===== config.mk =====
export PLATFORM = ihp-sg13g2
export DESIGN_NAME = mult_div_unit
export DESIGN_NICKNAME = d
export VERILOG_FILES = /design/src/rtl/mult_div_unit.sv
export SDC_FILE = /design/constraint.sdc
export NUM_CORES = 1
export LEC_CHECK = 0
export BUFFER_PORTS_ARGS = -buffer_cell sg13g2_buf_2
export CORE_MARGIN = 25
export CORE_UTILIZATION = 40
export DETAILED_ROUTE_END_ITERATION = 10
export RECOVER_POWER = 50
export SLEW_MARGIN = 0
export SYNTH_ARGS = -nofsm -noshare
export SYNTH_HDL_FRONTEND = slang
export SYNTH_SLANG_ARGS = --single-unit
export TNS_END_PERCENT = 100

===== constraint.sdc =====
create_clock -name clk -period 4.1 [get_ports clk]
set_input_delay 0.205 -clock clk [delete_from_list [all_inputs] [get_ports clk]]
set_output_delay 0.205 -clock clk [all_outputs]
set_load 0.02 [all_outputs]

===== src/rtl/mult_div_unit.sv =====
// Multicycle unsigned multiply/divide unit for the execute stage.
// Shift-add multiply and restoring divide, one bit per cycle, one op in flight.
module mult_div_unit #(
  parameter int WIDTH = 16,
  parameter int CNT_W = 4
) (
  input  logic             clk,
  input  logic             rst,
  input  logic             Start,
  input  logic             Flush,
  input  logic [1:0]       Op,
  input  logic [WIDTH-1:0] OpA,
  input  logic [WIDTH-1:0] OpB,
  output logic             Busy,
  output logic             Done,
  output logic [WIDTH-1:0] Result,
  output logic             DivByZero
);

  typedef enum logic [1:0] {
    S_IDLE = 2'd0,
    S_RUN  = 2'd1,
    S_DONE = 2'd2
  } state_t;

  state_t state_q, state_d;

  logic [CNT_W-1:0] cnt_q;
  logic [1:0]       op_q;
  logic [WIDTH-1:0] a_q;
  logic [WIDTH-1:0] b_q;
  logic [WIDTH:0]   hi_q;
  logic [WIDTH-1:0] lo_q;

  logic accept;
  logic div_zero;
  logic last_iter;

  logic [WIDTH:0]   mul_sum;
  logic [WIDTH:0]   mul_hi_n;
  logic [WIDTH-1:0] mul_lo_n;
  logic [WIDTH:0]   div_shift;
  logic [WIDTH:0]   div_diff;
  logic             div_ok;
  logic [WIDTH:0]   div_hi_n;
  logic [WIDTH-1:0] div_lo_n;
  logic [WIDTH:0]   hi_n;
  logic [WIDTH-1:0] lo_n;
  logic [WIDTH-1:0] result_n;

  assign accept    = (state_q == S_IDLE) && Start && !Flush;
  assign div_zero  = accept && Op[1] && (OpB == '0);
  assign last_iter = (state_q == S_RUN) && (cnt_q == CNT_W'(WIDTH - 1));

  // NOTE: non-blocking (<=) for all registered state so every flop samples pre-edge values.
  always_ff @(posedge clk) begin
    if (rst) begin
      state_q <= S_IDLE;
    end else begin
      state_q <= state_d;
    end
  end

  // NOTE: defaults first so every path assigns every output; otherwise a latch is inferred.
  always_comb begin
    state_d = state_q;
    Busy    = 1'b0;
    Done    = 1'b0;
    unique case (state_q)
      S_IDLE: begin
        Busy = Start && !Flush;
        if (accept) begin
          state_d = div_zero ? S_DONE : S_RUN;
        end
      end
      S_RUN: begin
        Busy = 1'b1;
        if (Flush) begin
          state_d = S_IDLE;
        end else if (last_iter) begin
          state_d = S_DONE;
        end
      end
      S_DONE: begin
        Done    = 1'b1;
        state_d = S_IDLE;
      end
      default: state_d = S_IDLE;
    endcase
  end

  // Shared datapath: hi_q is the product upper half (top bit always 0) or the
  // partial remainder; lo_q holds the multiplier or the dividend/quotient.
  always_comb begin
    mul_sum  = hi_q + (lo_q[0] ? {1'b0, a_q} : '0);
    mul_hi_n = {1'b0, mul_sum[WIDTH:1]};
    mul_lo_n = {mul_sum[0], lo_q[WIDTH-1:1]};

    div_shift = {hi_q[WIDTH-1:0], lo_q[WIDTH-1]};
    div_ok    = div_shift >= {1'b0, b_q};
    div_diff  = div_shift - {1'b0, b_q};
    div_hi_n  = div_ok ? div_diff : div_shift;
    div_lo_n  = {lo_q[WIDTH-2:0], div_ok};

    hi_n = op_q[1] ? div_hi_n : mul_hi_n;
    lo_n = op_q[1] ? div_lo_n : mul_lo_n;

    // MULH and REM take the high register, MUL and DIV the low one.
    result_n = op_q[0] ? hi_n[WIDTH-1:0] : lo_n;
  end

  always_ff @(posedge clk) begin
    if (rst) begin
      cnt_q     <= '0;
      op_q      <= '0;
      a_q       <= '0;
      b_q       <= '0;
      hi_q      <= '0;
      lo_q      <= '0;
      Result    <= '0;
      DivByZero <= 1'b0;
    end else if (accept) begin
      cnt_q <= '0;
      op_q  <= Op;
      a_q   <= OpA;
      b_q   <= OpB;
      hi_q  <= '0;
      lo_q  <= Op[1] ? OpA : OpB;
      if (div_zero) begin
        Result    <= Op[0] ? OpA : '1;
        DivByZero <= 1'b1;
      end
    end else if (state_q == S_RUN) begin
      cnt_q <= cnt_q + CNT_W'(1);
      hi_q  <= hi_n;
      lo_q  <= lo_n;
      if (last_iter && !Flush) begin
        Result    <= result_n;
        DivByZero <= 1'b0;
      end
    end
  end

endmodule

## Yosys cells after proc, flatten, opt, wreduce, memory -nomap -nowiden

Index checks and enable logic that the tools add are counted.

| word-level totals | value |
|---|---|
| input port bits | 38 |
| logic and storage cells | 58 |
| output and inout bits | 19 |
| flip-flop bits (word level) | 90 |

| operators by class | value |
|---|---|
| reductions and logical operators | 15 |
| add/sub/neg operators | 3 |
| eq/ne operators | 6 |
| order comparisons | 1 |
| muxes and demuxes | 24 |

Operators with widths:

| cell | number |
|---|---|
| $mux W16 | 11 |
| $mux W17 | 2 |
| $add A17 B16 Y17 | 1 |
| $ge A17 B16 Y1 | 1 |
| $sub A17 B16 Y17 | 1 |
| $logic_not A16 Y1 | 1 |
| $mux W2 | 4 |
| $logic_and A1 B1 Y1 | 7 |
| $mux W1 | 5 |
| $add A4 B1 Y4 const B | 1 |
| $eq A4 B4 Y1 const B | 1 |
| $pmux W2 S2 | 1 |
| $reduce_bool A2 Y1 | 2 |
| $ne A3 B3 Y1 const B | 1 |
| $reduce_and A3 Y1 | 1 |
| $eq A2 B1 Y1 const B | 1 |
| $eq A2 B2 Y1 const B | 1 |
| $logic_not A2 Y1 | 1 |
| $ne A2 B1 Y1 const B | 1 |
| $ne A2 B2 Y1 const B | 1 |
| $pmux W1 S2 | 1 |
| $reduce_and A2 Y1 | 1 |
| $reduce_or A2 Y1 | 1 |
| $logic_not A1 Y1 | 1 |

## Depth between registers and ports, before layout

Gate-level depths: netlist of run 1.

| depth | value |
|---|---|
| depth after elaboration | 8 |
| depth in mapped cells | 15 |
| mapped depth without buffers | 11 |

## Least setup slack after synthesis of run 1

Ideal clock, no wire load.

| path | value |
|---|---|
| kind | register to register |
| from | register b_q[1] |
| to | register Result[13] |
| clock period less this slack | 2.073 ns |
| slack | 2.027 ns |
| cell stages (with the launch flop) | 15 |
| path buffers | 3 |
| setup time | 0.119 ns |
| arrival time | 1.954 ns |
| data required time | 3.981 ns |
| cells stage by stage | dfrbpq_1 -> buf_16 -> nor2b_2 -> a221oi_1 -> and4_2 -> or4_1 -> nand4_1 -> a221oi_1 -> buf_2 -> a21oi_2 -> buf_8 -> nor4_2 -> xnor2_1 -> mux4_1 -> a21o_1 |

| between the ends | value |
|---|---|
| word-level cells in the longest chain between the ends | 7 |
| elaborated cells on any way between the ends | 8 |
| classes of those cells | 1 x add/sub; 1 x order compare; 6 x mux |

Ends and longest elaborated chain:

| item | RTL line | RTL |
|---|---|---|
| start: declaration | 31 | `logic [WIDTH-1:0] b_q;` |
| start signal: assignment | 126 | `b_q <= OpB;` |
| $sub A17 B16 Y17 or $ge A17 B16 Y1 (tied branches) | 101, 100 |  |
| $mux W17 * | 102 | `div_hi_n = div_ok ? div_diff : div_shift;` |
| $mux W17 * | 105 | `hi_n = op_q[1] ? div_hi_n : mul_hi_n;` |
| $mux W16 * | 109 | `result_n = op_q[0] ? hi_n[WIDTH-1:0] : lo_n;` |
| $mux W16 * | 137 | `if (last_iter && !Flush) begin` |
| $mux W16 * | 133 | `end else if (state_q == S_RUN) begin` |
| $mux W16 * | 122 | `end else if (accept) begin` |
| end signal: assignment | 130 | `Result <= Op[0] ? OpA : '1;` |
| end signal: assignment | 138 | `Result <= result_n;` |
| end: declaration | 16 | `output logic [WIDTH-1:0] Result,` |

Mark *: on every way between the ends. The rest lies on a longest branch, timed or not. The select of a mux whose other input is x is not followed.
A chain may end at the register's enable or synchronous reset.

## Worst setup path in the final report of run 1

| path | value |
|---|---|
| from | register b_q[1] |
| to | register Result[8] |

Same word-level chain as after synthesis.

==> impl_metrics.env, run 1 <==
export IMPL_critPathKind="reg2reg"
export IMPL_total_power_mw=2.47
export IMPL_crit_start="b_q[1]"
export IMPL_crit_fanout=8
export IMPL_max_cap_violations=0
export IMPL_r2r_start="b_q[1]"
export IMPL_clk_latency_ns=0.30
export IMPL_yosys_warnings=1
export IMPL_maxClockFrequency_mhz=356
export IMPL_route_metal4_wl_um=1680
export IMPL_start_util_pct=41.2
export IMPL_path_clk_slew_ns=0.03
export IMPL_metal2_length_um=16500
export IMPL_relSlewSlack_pct=81.4
export IMPL_ant_nets=0
export IMPL_violations="max-fanout violations"
export IMPL_tap_cells=0
export IMPL_setup_viol=0
export IMPL_gp_congestion=0.503
export IMPL_metal3_length_um=16500
export IMPL_syn_area_sq_um=13900
export IMPL_rsz0062_at_grt="false"
export IMPL_yosysMostFrequentCell="nand2_1"
export IMPL_period_needed_ns=2.81
export IMPL_syn_mean_instance_area_sq_um=12.6
export IMPL_routed_wl_um=34800
export IMPL_vias_per_cell=6.34
export IMPL_area_growth_pct=11.8
export IMPL_hold_buffers=0
export IMPL_arrival_ns=2.98
export IMPL_pin_count=57
export IMPL_firstDrtPassIters=5
export IMPL_path_cells="buf_1 > nor2b_2 > a221oi_1 > and4_2 > or4_1 > nand4_1 > a221oi_1 > a21oi_2 > buf_1 > nor3_1 > xnor2_1 > a21oi_1 > a221oi_1"
export IMPL_cts_max_level=4
export IMPL_synth_top_cell_by_area="dfrbpq_1"
export IMPL_min_path_cells=3
export IMPL_grt_util_all_layers_pct=8.33
export IMPL_clkSinkCount=90
export IMPL_root_buffer="buf_8"
export IMPL_synth_common_cells="nand2_1 (169), nor2_1 (131), a21oi_1 (127)"
export IMPL_post_dp_cell_area_sq_um=14800
export IMPL_clk_path_buf_depth=2
export IMPL_fin_setup_tns_ns=0
export IMPL_rr_worst_depth=13
export IMPL_vias=7964
export IMPL_remaining_drc_errors=0
export IMPL_ys_seq_area_share_pct=31.8
export IMPL_tightestPinTransition_ns=0.468
export IMPL_cts_setup_buffers=0
export IMPL_grt_overflow_total=0
export IMPL_endpoint="Result[8]"
export IMPL_numCtsBuffers=17
export IMPL_cts_tree="done"
export IMPL_required_ns=4.27
export IMPL_synth_top_area_share_pct=31.8
export IMPL_status="complete, but fails checks"
export IMPL_rows=48
export IMPL_cts_resized=0
export IMPL_fp_dieH_um=236
export IMPL_synth_area_leaders="dfrbpq_1 (32%), nand2_1 (8.8%), a21oi_1 (8.3%)"
export IMPL_antenna_found_initial=0
export IMPL_start_kind="flop"
export IMPL_final_area_sq_um=15500
export IMPL_max_stage_delay_ns=0.47
export IMPL_maxSlewViolCount=0
export IMPL_hp_class="in2reg"
export IMPL_end_kind="flop"
export IMPL_critPathSlowestCell="a221oi_1"
export IMPL_ys_ff_latch=90
export IMPL_synth_distinct_cells=38
export IMPL_diodes=0
export IMPL_p_per_area_nw_per_um2=159
export IMPL_path_common_cell="a221oi_1"
export IMPL_r2r_end="Result[8]"
export IMPL_wl_per_cell_um=27.7
export IMPL_drv_fanout=1
export IMPL_ys_flop_type="dfrbpq_1"
export IMPL_grt_start_max_net_pins=17
export IMPL_portBuffers=56
export IMPL_finalNetCount=1290
export IMPL_die_x_um=236
export IMPL_final_util_pct=46.1
export IMPL_leakagePower_nw=1180
export IMPL_synthCells=1099
export IMPL_dp_hpwl_um=28300
export IMPL_ff2ff_setup_slack_ns=1.29
export IMPL_grt_pass1_vias=7994
export IMPL_layout_setup_ws_ns=1.29
export IMPL_max_vdd_ir_drop_mv=3.28
export IMPL_core_sq_um=33700
export IMPL_drtIter0Drc=533
export IMPL_grt_pass1_wl_um=53200
export IMPL_drive_above_1_share_pct=5.73
export IMPL_finClkSkew_ns=0.0128
export IMPL_pre_cts_ws_ns=1.37
export IMPL_post_route_period_util_pct=68.5
export IMPL_dieArea_sq_um=55800
export IMPL_hold_viol=0
-- cells by family (layout without fill, tap and decap cells) --
logic type                Yosys count  in the layout  share of synthesized area [%]
and+or+nand+nor                   514            514                           31.5
AOI/OAI and AO/OA                 270            270                           19.2
buffers and inverters             144            212                           8.30
DFF                                90             90                           31.8
xor gates and xnor gates           54             54                           5.65
muxes                              26             26                           3.54
other                               1             90                         0.0523
-- cells in the final DEF (no fill, tap or decap) --
cell type	count
a21o_1	9
a21oi_1	127
a21oi_2	1
a221oi_1	27
a22oi_1	19
and2_1	20
and3_1	7
and4_1	2
and4_2	1
buf_1	109
buf_16	16
buf_2	38
buf_8	1
dfrbpq_1	90
inv_1	46
inv_2	2
mux2_1	25
mux4_1	1
nand2_1	169
nand2b_1	19
nand3_1	26
nand3b_1	6
nand4_1	8
nor2_1	131
nor2b_1	25
nor2b_2	2
nor3_1	52
nor3_2	7
nor4_1	13
nor4_2	4
o21ai_1	87
or2_1	12
or3_1	8
or4_1	2
tiehi	90
xnor2_1	42
xor2_1	12
-- metrics by stage --
step           std cells  hold slack, ns
4_1_cts             1256          0.0855
3_3_place_gp        1233           0.298
2_1_floorplan       1188           0.282
5_1_grt             1256          0.0722
6_report            1256          0.0973
3_5_place_dp        1233           0.302
-- power breakdown --
part | internal [mW] | switching, mW
combinational | 0.122 | 0.214
sequential | 1.23 | 0.0264
clock | 0.588 | 0.289
-- registers in the layout, indices dropped and copies added (netlist names) --
signal and count:
state_q 2, Result 16, hi_q 17, lo_q 16, a_q 16, DivByZero 1, cnt_q 4, b_q 16
op_q 2
-- worst max-delay path, delay by kind of cell (launching register included) --
family | cells | cell delay [ns]
AND/OR/NAND/NOR | 5 | 0.82
XOR/XNOR | 1 | 0.12
flip-flops | 1 | 0.19
buffers and inverters | 2 | 0.37
AO/OA/AOI/OAI | 5 | 1.19
-- layout make-up --
type | count | area [sq um]
clock buffer | 17 | 749
clock inverter | 6 | 32.7
timing repair buffer | 147 | 1140
tie | 90 | 653
sequential | 90 | 4410
multi-input combinational | 864 | 8320
fill | 2166 | 18200
inverter | 42 | 232
-- how the worst min path moves through the flow --
stage | from | to | slack [ns]
after floorplan | hi_q[16] | hi_q[16] | 0.28
final | OpA[11] | a_q[11] | 0.1
after global placement | hi_q[16] | hi_q[16] | 0.30
after global routing | OpB[10] | b_q[10] | 0.07
after detailed placement | hi_q[16] | hi_q[16] | 0.30
after CTS | OpA[9] | a_q[9] | 0.09
-- per-layer routing --
layer   share of wire (%)  vias to the layer above  GRT usage [%]
Metal3                 48                      255           14.2
Metal2                 47                     3670           19.3
Metal4                4.8                       10          0.346
Metal1                  -                     4029              -
Metal5               0.36                        -              0
(Power assumes the default switching activity.)
==> inputs of run 2 (changes only) <==
--- a/config.mk
+++ b/config.mk
@@ -5,6 +5,7 @@
 export SDC_FILE = /design/constraint.sdc
 export NUM_CORES = 1
 export LEC_CHECK = 0
+export ABC_AREA = 1
 export BUFFER_PORTS_ARGS = -buffer_cell sg13g2_buf_2
 export CORE_MARGIN = 25
 export CORE_UTILIZATION = 40
==> constraint.sdc (replaced) <==
create_clock -name clk -period 2.8 [get_ports clk]
set_input_delay 0.14 -clock clk [delete_from_list [all_inputs] [get_ports clk]]
set_output_delay 0.14 -clock clk [all_outputs]
set_load 0.02 [all_outputs]
==> impl_metrics.env, run 2 <==
export IMPL_clk_path_buf_depth=2
export IMPL_finalNetCount=1128
export IMPL_remaining_drc_errors=0
export IMPL_end_kind="flop"
export IMPL_synth_top_cell_by_area="dfrbpq_1"
export IMPL_grt_util_all_layers_pct=7.41
export IMPL_cp_top_family="simple AND/OR/NAND/NOR gates"
export IMPL_max_vdd_ir_drop_mv=5.06
export IMPL_finClkSkew_ns=0.00906
export IMPL_portBuffers=56
export IMPL_pre_cts_ws_ns=0.0581
export IMPL_vias=6378
export IMPL_regMostFlops="hi_q"
export IMPL_hold_slack_ns=0.0297
export IMPL_dieArea_sq_um=48300
export IMPL_hold_buffers=0
export IMPL_hp_class="in2reg"
export IMPL_wl_per_cell_um=24.7
export IMPL_period_needed_ns=2.70
export IMPL_vias_per_cell=5.83
export IMPL_critPathBufInv=7
export IMPL_leakagePower_nw=967
export IMPL_gp_congestion=0.495
export IMPL_synth_distinct_cells=34
export IMPL_post_route_period_util_pct=96.3
export IMPL_drive_above_1_share_pct=11.6
export IMPL_yosys_warnings=1
export IMPL_cts_max_level=4
export IMPL_final_util_pct=48.0
export IMPL_clk_latency_ns=0.30
export IMPL_ys_ff_latch=90
export IMPL_synth_top_area_share_pct=38.3
export IMPL_area_growth_pct=17.0
export IMPL_cts_tree="done"
export IMPL_p_per_area_nw_per_um2=272
export IMPL_path_common_cell="nand2_2"
export IMPL_drv_fanout=1
export IMPL_ant_nets=0
export IMPL_arrival_ns=2.87
export IMPL_path_clk_slew_ns=0.03
export IMPL_routed_wl_um=27100
export IMPL_yosysMostFrequentCell="a21oi_1"
export IMPL_syn_area_sq_um=11500
export IMPL_largest_register_ffs=17
export IMPL_dp_hpwl_um=21900
export IMPL_final_common_cell="a21oi_1"
export IMPL_antenna_found_initial=0
export IMPL_ys_flop_type="dfrbpq_1"
export IMPL_synth_common_cells="a21oi_1 (151), nand2_1 (130), o21ai_1 (106)"
export IMPL_pin_count=57
export IMPL_synth_area_leaders="dfrbpq_1 (38%), a21oi_1 (12%), o21ai_1 (8.3%)"
export IMPL_grt_pass1_wl_um=41000
export IMPL_diodes=0
export IMPL_status="complete, but fails checks"
export IMPL_grt_pass1_vias=6321
export IMPL_fp_dieH_um=220
export IMPL_ys_seq_area_share_pct=38.3
export IMPL_hold_viol=0
export IMPL_mostFrequentLayoutCells="a21oi_1 (151), nand2_1 (130), o21ai_1 (106)"
export IMPL_crit_fanout=5
export IMPL_clkSinkCount=90
export IMPL_numCtsBuffers=17
export IMPL_start_util_pct=41.0
export IMPL_firstDrtPassIters=5
export IMPL_start_kind="flop"
export IMPL_die_x_um=220
export IMPL_violations="max-fanout violations"
export IMPL_grt_start_max_net_pins=17
export IMPL_critPathSlowestCell="dfrbpq_2"
export IMPL_root_buffer="buf_8"
export IMPL_critPathKind="reg2reg"
export IMPL_setup_viol=0
export IMPL_synthCells=903
export IMPL_drtIter0Drc=459
export IMPL_max_cap_violations=0
export IMPL_syn_mean_instance_area_sq_um=12.8
export IMPL_max_stage_delay_ns=0.21
export IMPL_required_ns=2.98
export IMPL_tap_cells=0
export IMPL_maxClockFrequency_mhz=371
export IMPL_fillers=1761
export IMPL_total_power_mw=3.67
export IMPL_tightestPinTransition_ns=0.397
export IMPL_post_dp_cell_area_sq_um=12600
export IMPL_maxSlewViolCount=0
export IMPL_core_sq_um=28100
export IMPL_relSlewSlack_pct=84.2
export IMPL_final_area_sq_um=13500
export IMPL_layout_setup_ws_ns=0.104
export IMPL_grt_overflow_total=0
export IMPL_rows=44
[run 2: cell types whose count changed after synthesis, sizes merged, moves of 14 or more]
cell / before / now
a21oi: 128 / 165
a221oi: 27 / 0
and2: 20 / 3
buf: 102 / 58
inv: 42 / 97
mux2: 25 / 2
nor2: 131 / 59
nor2b: 27 / 13
nor3: 59 / 21
o21ai: 87 / 106
xnor2: 42 / 19
[run 2: cell families (layout without fill, tap and decap cells)]
group           Yosys count  after routing  synth area share [%]
simple gates            347            347                  25.6
compound gates          287            287                  23.5
buf+inv                 155            257                  9.52
flops                    90             90                  38.3
xor+xnor                 21             21                  2.65
mux                       2              2                 0.315
other cells               1             90                0.0630
[run 2: path summary, 6_finish.rpt]
kind,from,endpoint,slack (ns),depth (start not counted)
setup reg to reg,hi_q[0],Result[15],0.10,30
setup / recovery,hi_q[0],Result[15],0.10,30
hold / removal,rst,Result[15],0.03,2
hold reg to reg,DivByZero,DivByZero,0.30,2
[run 2: cell type report]
cell class / instances / area (sq um) / share of cell area, %
flip-flops and latches: 90 / 4410 / 32.7
repair buffers: 137 / 1080 / 8.02
tie cells: 90 / 653 / 4.85
clock buffers: 17 / 749 / 5.56
multi-input cells: 657 / 6010 / 44.6
inverters: 97 / 544 / 4.04
clock inverters: 6 / 32.7 / 0.242
[run 2: per-layer routing]
| metal | wire length (um) | GRT usage [%] |
|---|---|---|
| Metal2 | 13500 | 17.8 |
| Metal3 | 12400 | 12.3 |
| Metal5 | 29 | 0 |
| Metal4 | 1110 | 0.0913 |
[run 2: what timing repair did]
action	in CTS	in global routing
resized for setup	0	6
setup buffers	0	11
setup endpoints to repair	0	15
[run 2: power breakdown]
group | switching [mW] | internal [mW]
clock network | 0.424 | 0.861
registers | 0.0390 | 1.82
logic | 0.339 | 0.183
total | 0.801 | 2.87
[run 2: worst register-to-register path: cells and delay by family (launching register included)]
family | cells | stage delay, ns
AO/OA/AOI/OAI | 2 | 0.21
buffers and inverters | 7 | 0.50
flip-flops | 1 | 0.21
AND/OR/NAND/NOR | 21 | 1.63
[run 2: stage by stage]
step,cells,setup TNS [ns]
detailed placement,1060,0
global placement,1060,0
CTS,1083,0
finish,1094,0
floorplan,992,0
global route,1094,-0.376
==> inputs of run 3 (changes only) <==
==> constraint.sdc (replaced) <==
create_clock -name clk -period 3.2 [get_ports clk]
set_input_delay 0.16 -clock clk [delete_from_list [all_inputs] [get_ports clk]]
set_output_delay 0.16 -clock clk [all_outputs]
set_load 0.02 [all_outputs]
==> impl_metrics.env, run 3 (synthesized netlist as in run 2, its figures left out) <==
export IMPL_status="complete, but fails checks"
export IMPL_violations="max-fanout violations"
export IMPL_routed_wl_um=26400
export IMPL_fillers=1777
export IMPL_vias=6313
export IMPL_antenna_found_initial=0
export IMPL_gp_congestion=0.503
export IMPL_metal3_usage_pct=12.2
export IMPL_rr_worst_depth=27
export IMPL_dp_hpwl_um=21700
export IMPL_rows=44
export IMPL_dieArea_sq_um=48300
export IMPL_p_int_mw=2.49
export IMPL_end_kind="flop"
export IMPL_r2r_end="Result[6]"
export IMPL_metal2_length_um=13200
export IMPL_cts_tree="done"
export IMPL_firstDrtPassIters=5
export IMPL_start_kind="flop"
export IMPL_hp_class="in2reg"
export IMPL_critPathKind="reg2reg"
export IMPL_ant_nets=0
export IMPL_area_growth_pct=15.9
export IMPL_leakagePower_nw=969
export IMPL_clockPowerShare_pct=35.4
export IMPL_metal3_length_um=12200
export IMPL_clkSinkCount=90
export IMPL_grt_use_metal4_pct=0
export IMPL_grt_use_metal2_pct=17.7
export IMPL_finalNetCount=1113
export IMPL_remaining_drc_errors=0
export IMPL_tightestPinTransition_ns=0.317
export IMPL_busiest_layer="Metal2"
export IMPL_wl_per_cell_um=24.4
export IMPL_crit_fanout=8
export IMPL_p_per_area_nw_per_um2=238
export IMPL_rsz0062_at_grt="false"
export IMPL_required_ns=3.37
export IMPL_max_cap_violations=0
export IMPL_min_path_cells=3
export IMPL_maxClockFrequency_mhz=390
export IMPL_path_clk_slew_ns=0.03
export IMPL_max_vdd_ir_drop_mv=17.3
export IMPL_grt_util_all_layers_pct=7.34
export IMPL_hold_end="op_q[0]"
export IMPL_final_common_cell="a21oi_1"
export IMPL_cts_max_level=4
export IMPL_min_from="Op[0]"
export IMPL_power_share_switching_pct=21.6
export IMPL_drtIter0Drc=416
export IMPL_hold_viol=0
export IMPL_numCtsBuffers=17
export IMPL_grt_overflow_total=0
export IMPL_post_route_period_util_pct=80.1
export IMPL_root_buffer="buf_8"
export IMPL_core_sq_um=28100
export IMPL_p_comb_share_pct=13.4
export IMPL_max_stage_delay_ns=0.21
export IMPL_route_metal4_wl_um=960
export IMPL_relSlewSlack_pct=87.4
export IMPL_mostFrequentLayoutCells="a21oi_1 (151), nand2_1 (130), o21ai_1 (106)"
export IMPL_arrival_ns=2.73
export IMPL_grt_pass1_vias=6259
export IMPL_cts_setup_buffers=0
export IMPL_clk_path_buf_depth=2
export IMPL_start_util_pct=41.0
export IMPL_regMostFlops="hi_q"
export IMPL_clk_latency_ns=0.30
export IMPL_ff2ff_setup_slack_ns=0.64
export IMPL_grt_pass1_wl_um=40400
export IMPL_largest_register_ffs=17
export IMPL_period_needed_ns=2.56
export IMPL_crit_start="b_q[0]"
export IMPL_drv_fanout=1
export IMPL_portBuffers=56
export IMPL_hold_slack_ns=0.0602
export IMPL_cts_resized=0
export IMPL_hold_buffers=0
export IMPL_critPathSlowestCell="dfrbpq_1"
export IMPL_p_sw_uw=687
export IMPL_drive_above_1_share_pct=11.1
export IMPL_finClkSkew_ns=0.00355
export IMPL_die_x_um=220
export IMPL_vias_per_cell=5.85
export IMPL_setup_viol=0
export IMPL_fp_dieH_um=220
export IMPL_r2r_start="b_q[0]"
export IMPL_seqPwrFrac_pct=51.2
export IMPL_grt_start_max_net_pins=17
export IMPL_maxSlewViolCount=0
export IMPL_tap_cells=0
export IMPL_fin_setup_tns_ns=0
export IMPL_diodes=0
export IMPL_pin_count=57
[run 3: cell types whose count changed in the layout (fill, tap and decap cells not counted), sizes merged]
cell	change
buf	-15
[run 3: layer usage]
metal | vias up | part of all wire [%]
Metal5 | - | 0
Metal3 | 147 | 46
Metal1 | 3318 | -
Metal4 | 0 | 3.6
Metal2 | 2848 | 50
[run 3: how the worst max path moves through the flow]
stage                      to  depth (start not counted)  slack (ns)
floorplan           Result[0]                         28        1.15
global placement    Result[6]                         26        0.69
detailed placement  Result[1]                         28        0.67
CTS                 Result[6]                         27        0.63
global route        Result[6]                         27        0.36
finish              Result[6]                         27        0.64
[run 3: per-stage QoR]
step                area, sq um  total power, mW  worst slack (ns)  util [%]  std cells
detailed placement        12600             2.06             0.670      44.8       1056
CTS                       13400             3.19             0.634      47.6       1079
finish                    13300             3.18             0.636      47.5       1079
floorplan                 12200             1.97              1.15         -        992
global route              13300             3.30             0.361      47.5       1079
global placement          12600             2.06             0.690      44.8       1056
[run 3: critical path: cells and delay by family, from the launching register on]
kind | cells | cell delay, ns
buffers and inverters | 3 | 0.34
AND/OR/NAND/NOR | 22 | 1.67
AO/OA/AOI/OAI | 2 | 0.22
flip-flops | 1 | 0.21
[run 3: cell type report]
type	count	area [sq um]	area share (%)
Clock buffer	17	749	5.61
Clock inverter	6	32.7	0.245
Inverter	97	544	4.08
Multi-Input combinational cell	657	6010	45.0
Sequential cell	90	4410	33.0
Tie cell	90	653	4.89
Timing Repair Buffer	122	953	7.14
[run 3: power by group through the flow]
stage          combinational, mW  clock [mW]  sequential (mW)
6_report                   0.426        1.13             1.63
5_1_grt                    0.480        1.18             1.63
4_1_cts                    0.421        1.14             1.63
3_5_place_dp               0.419           0             1.64
3_3_place_gp               0.418           0             1.64
2_1_floorplan              0.342           0             1.63
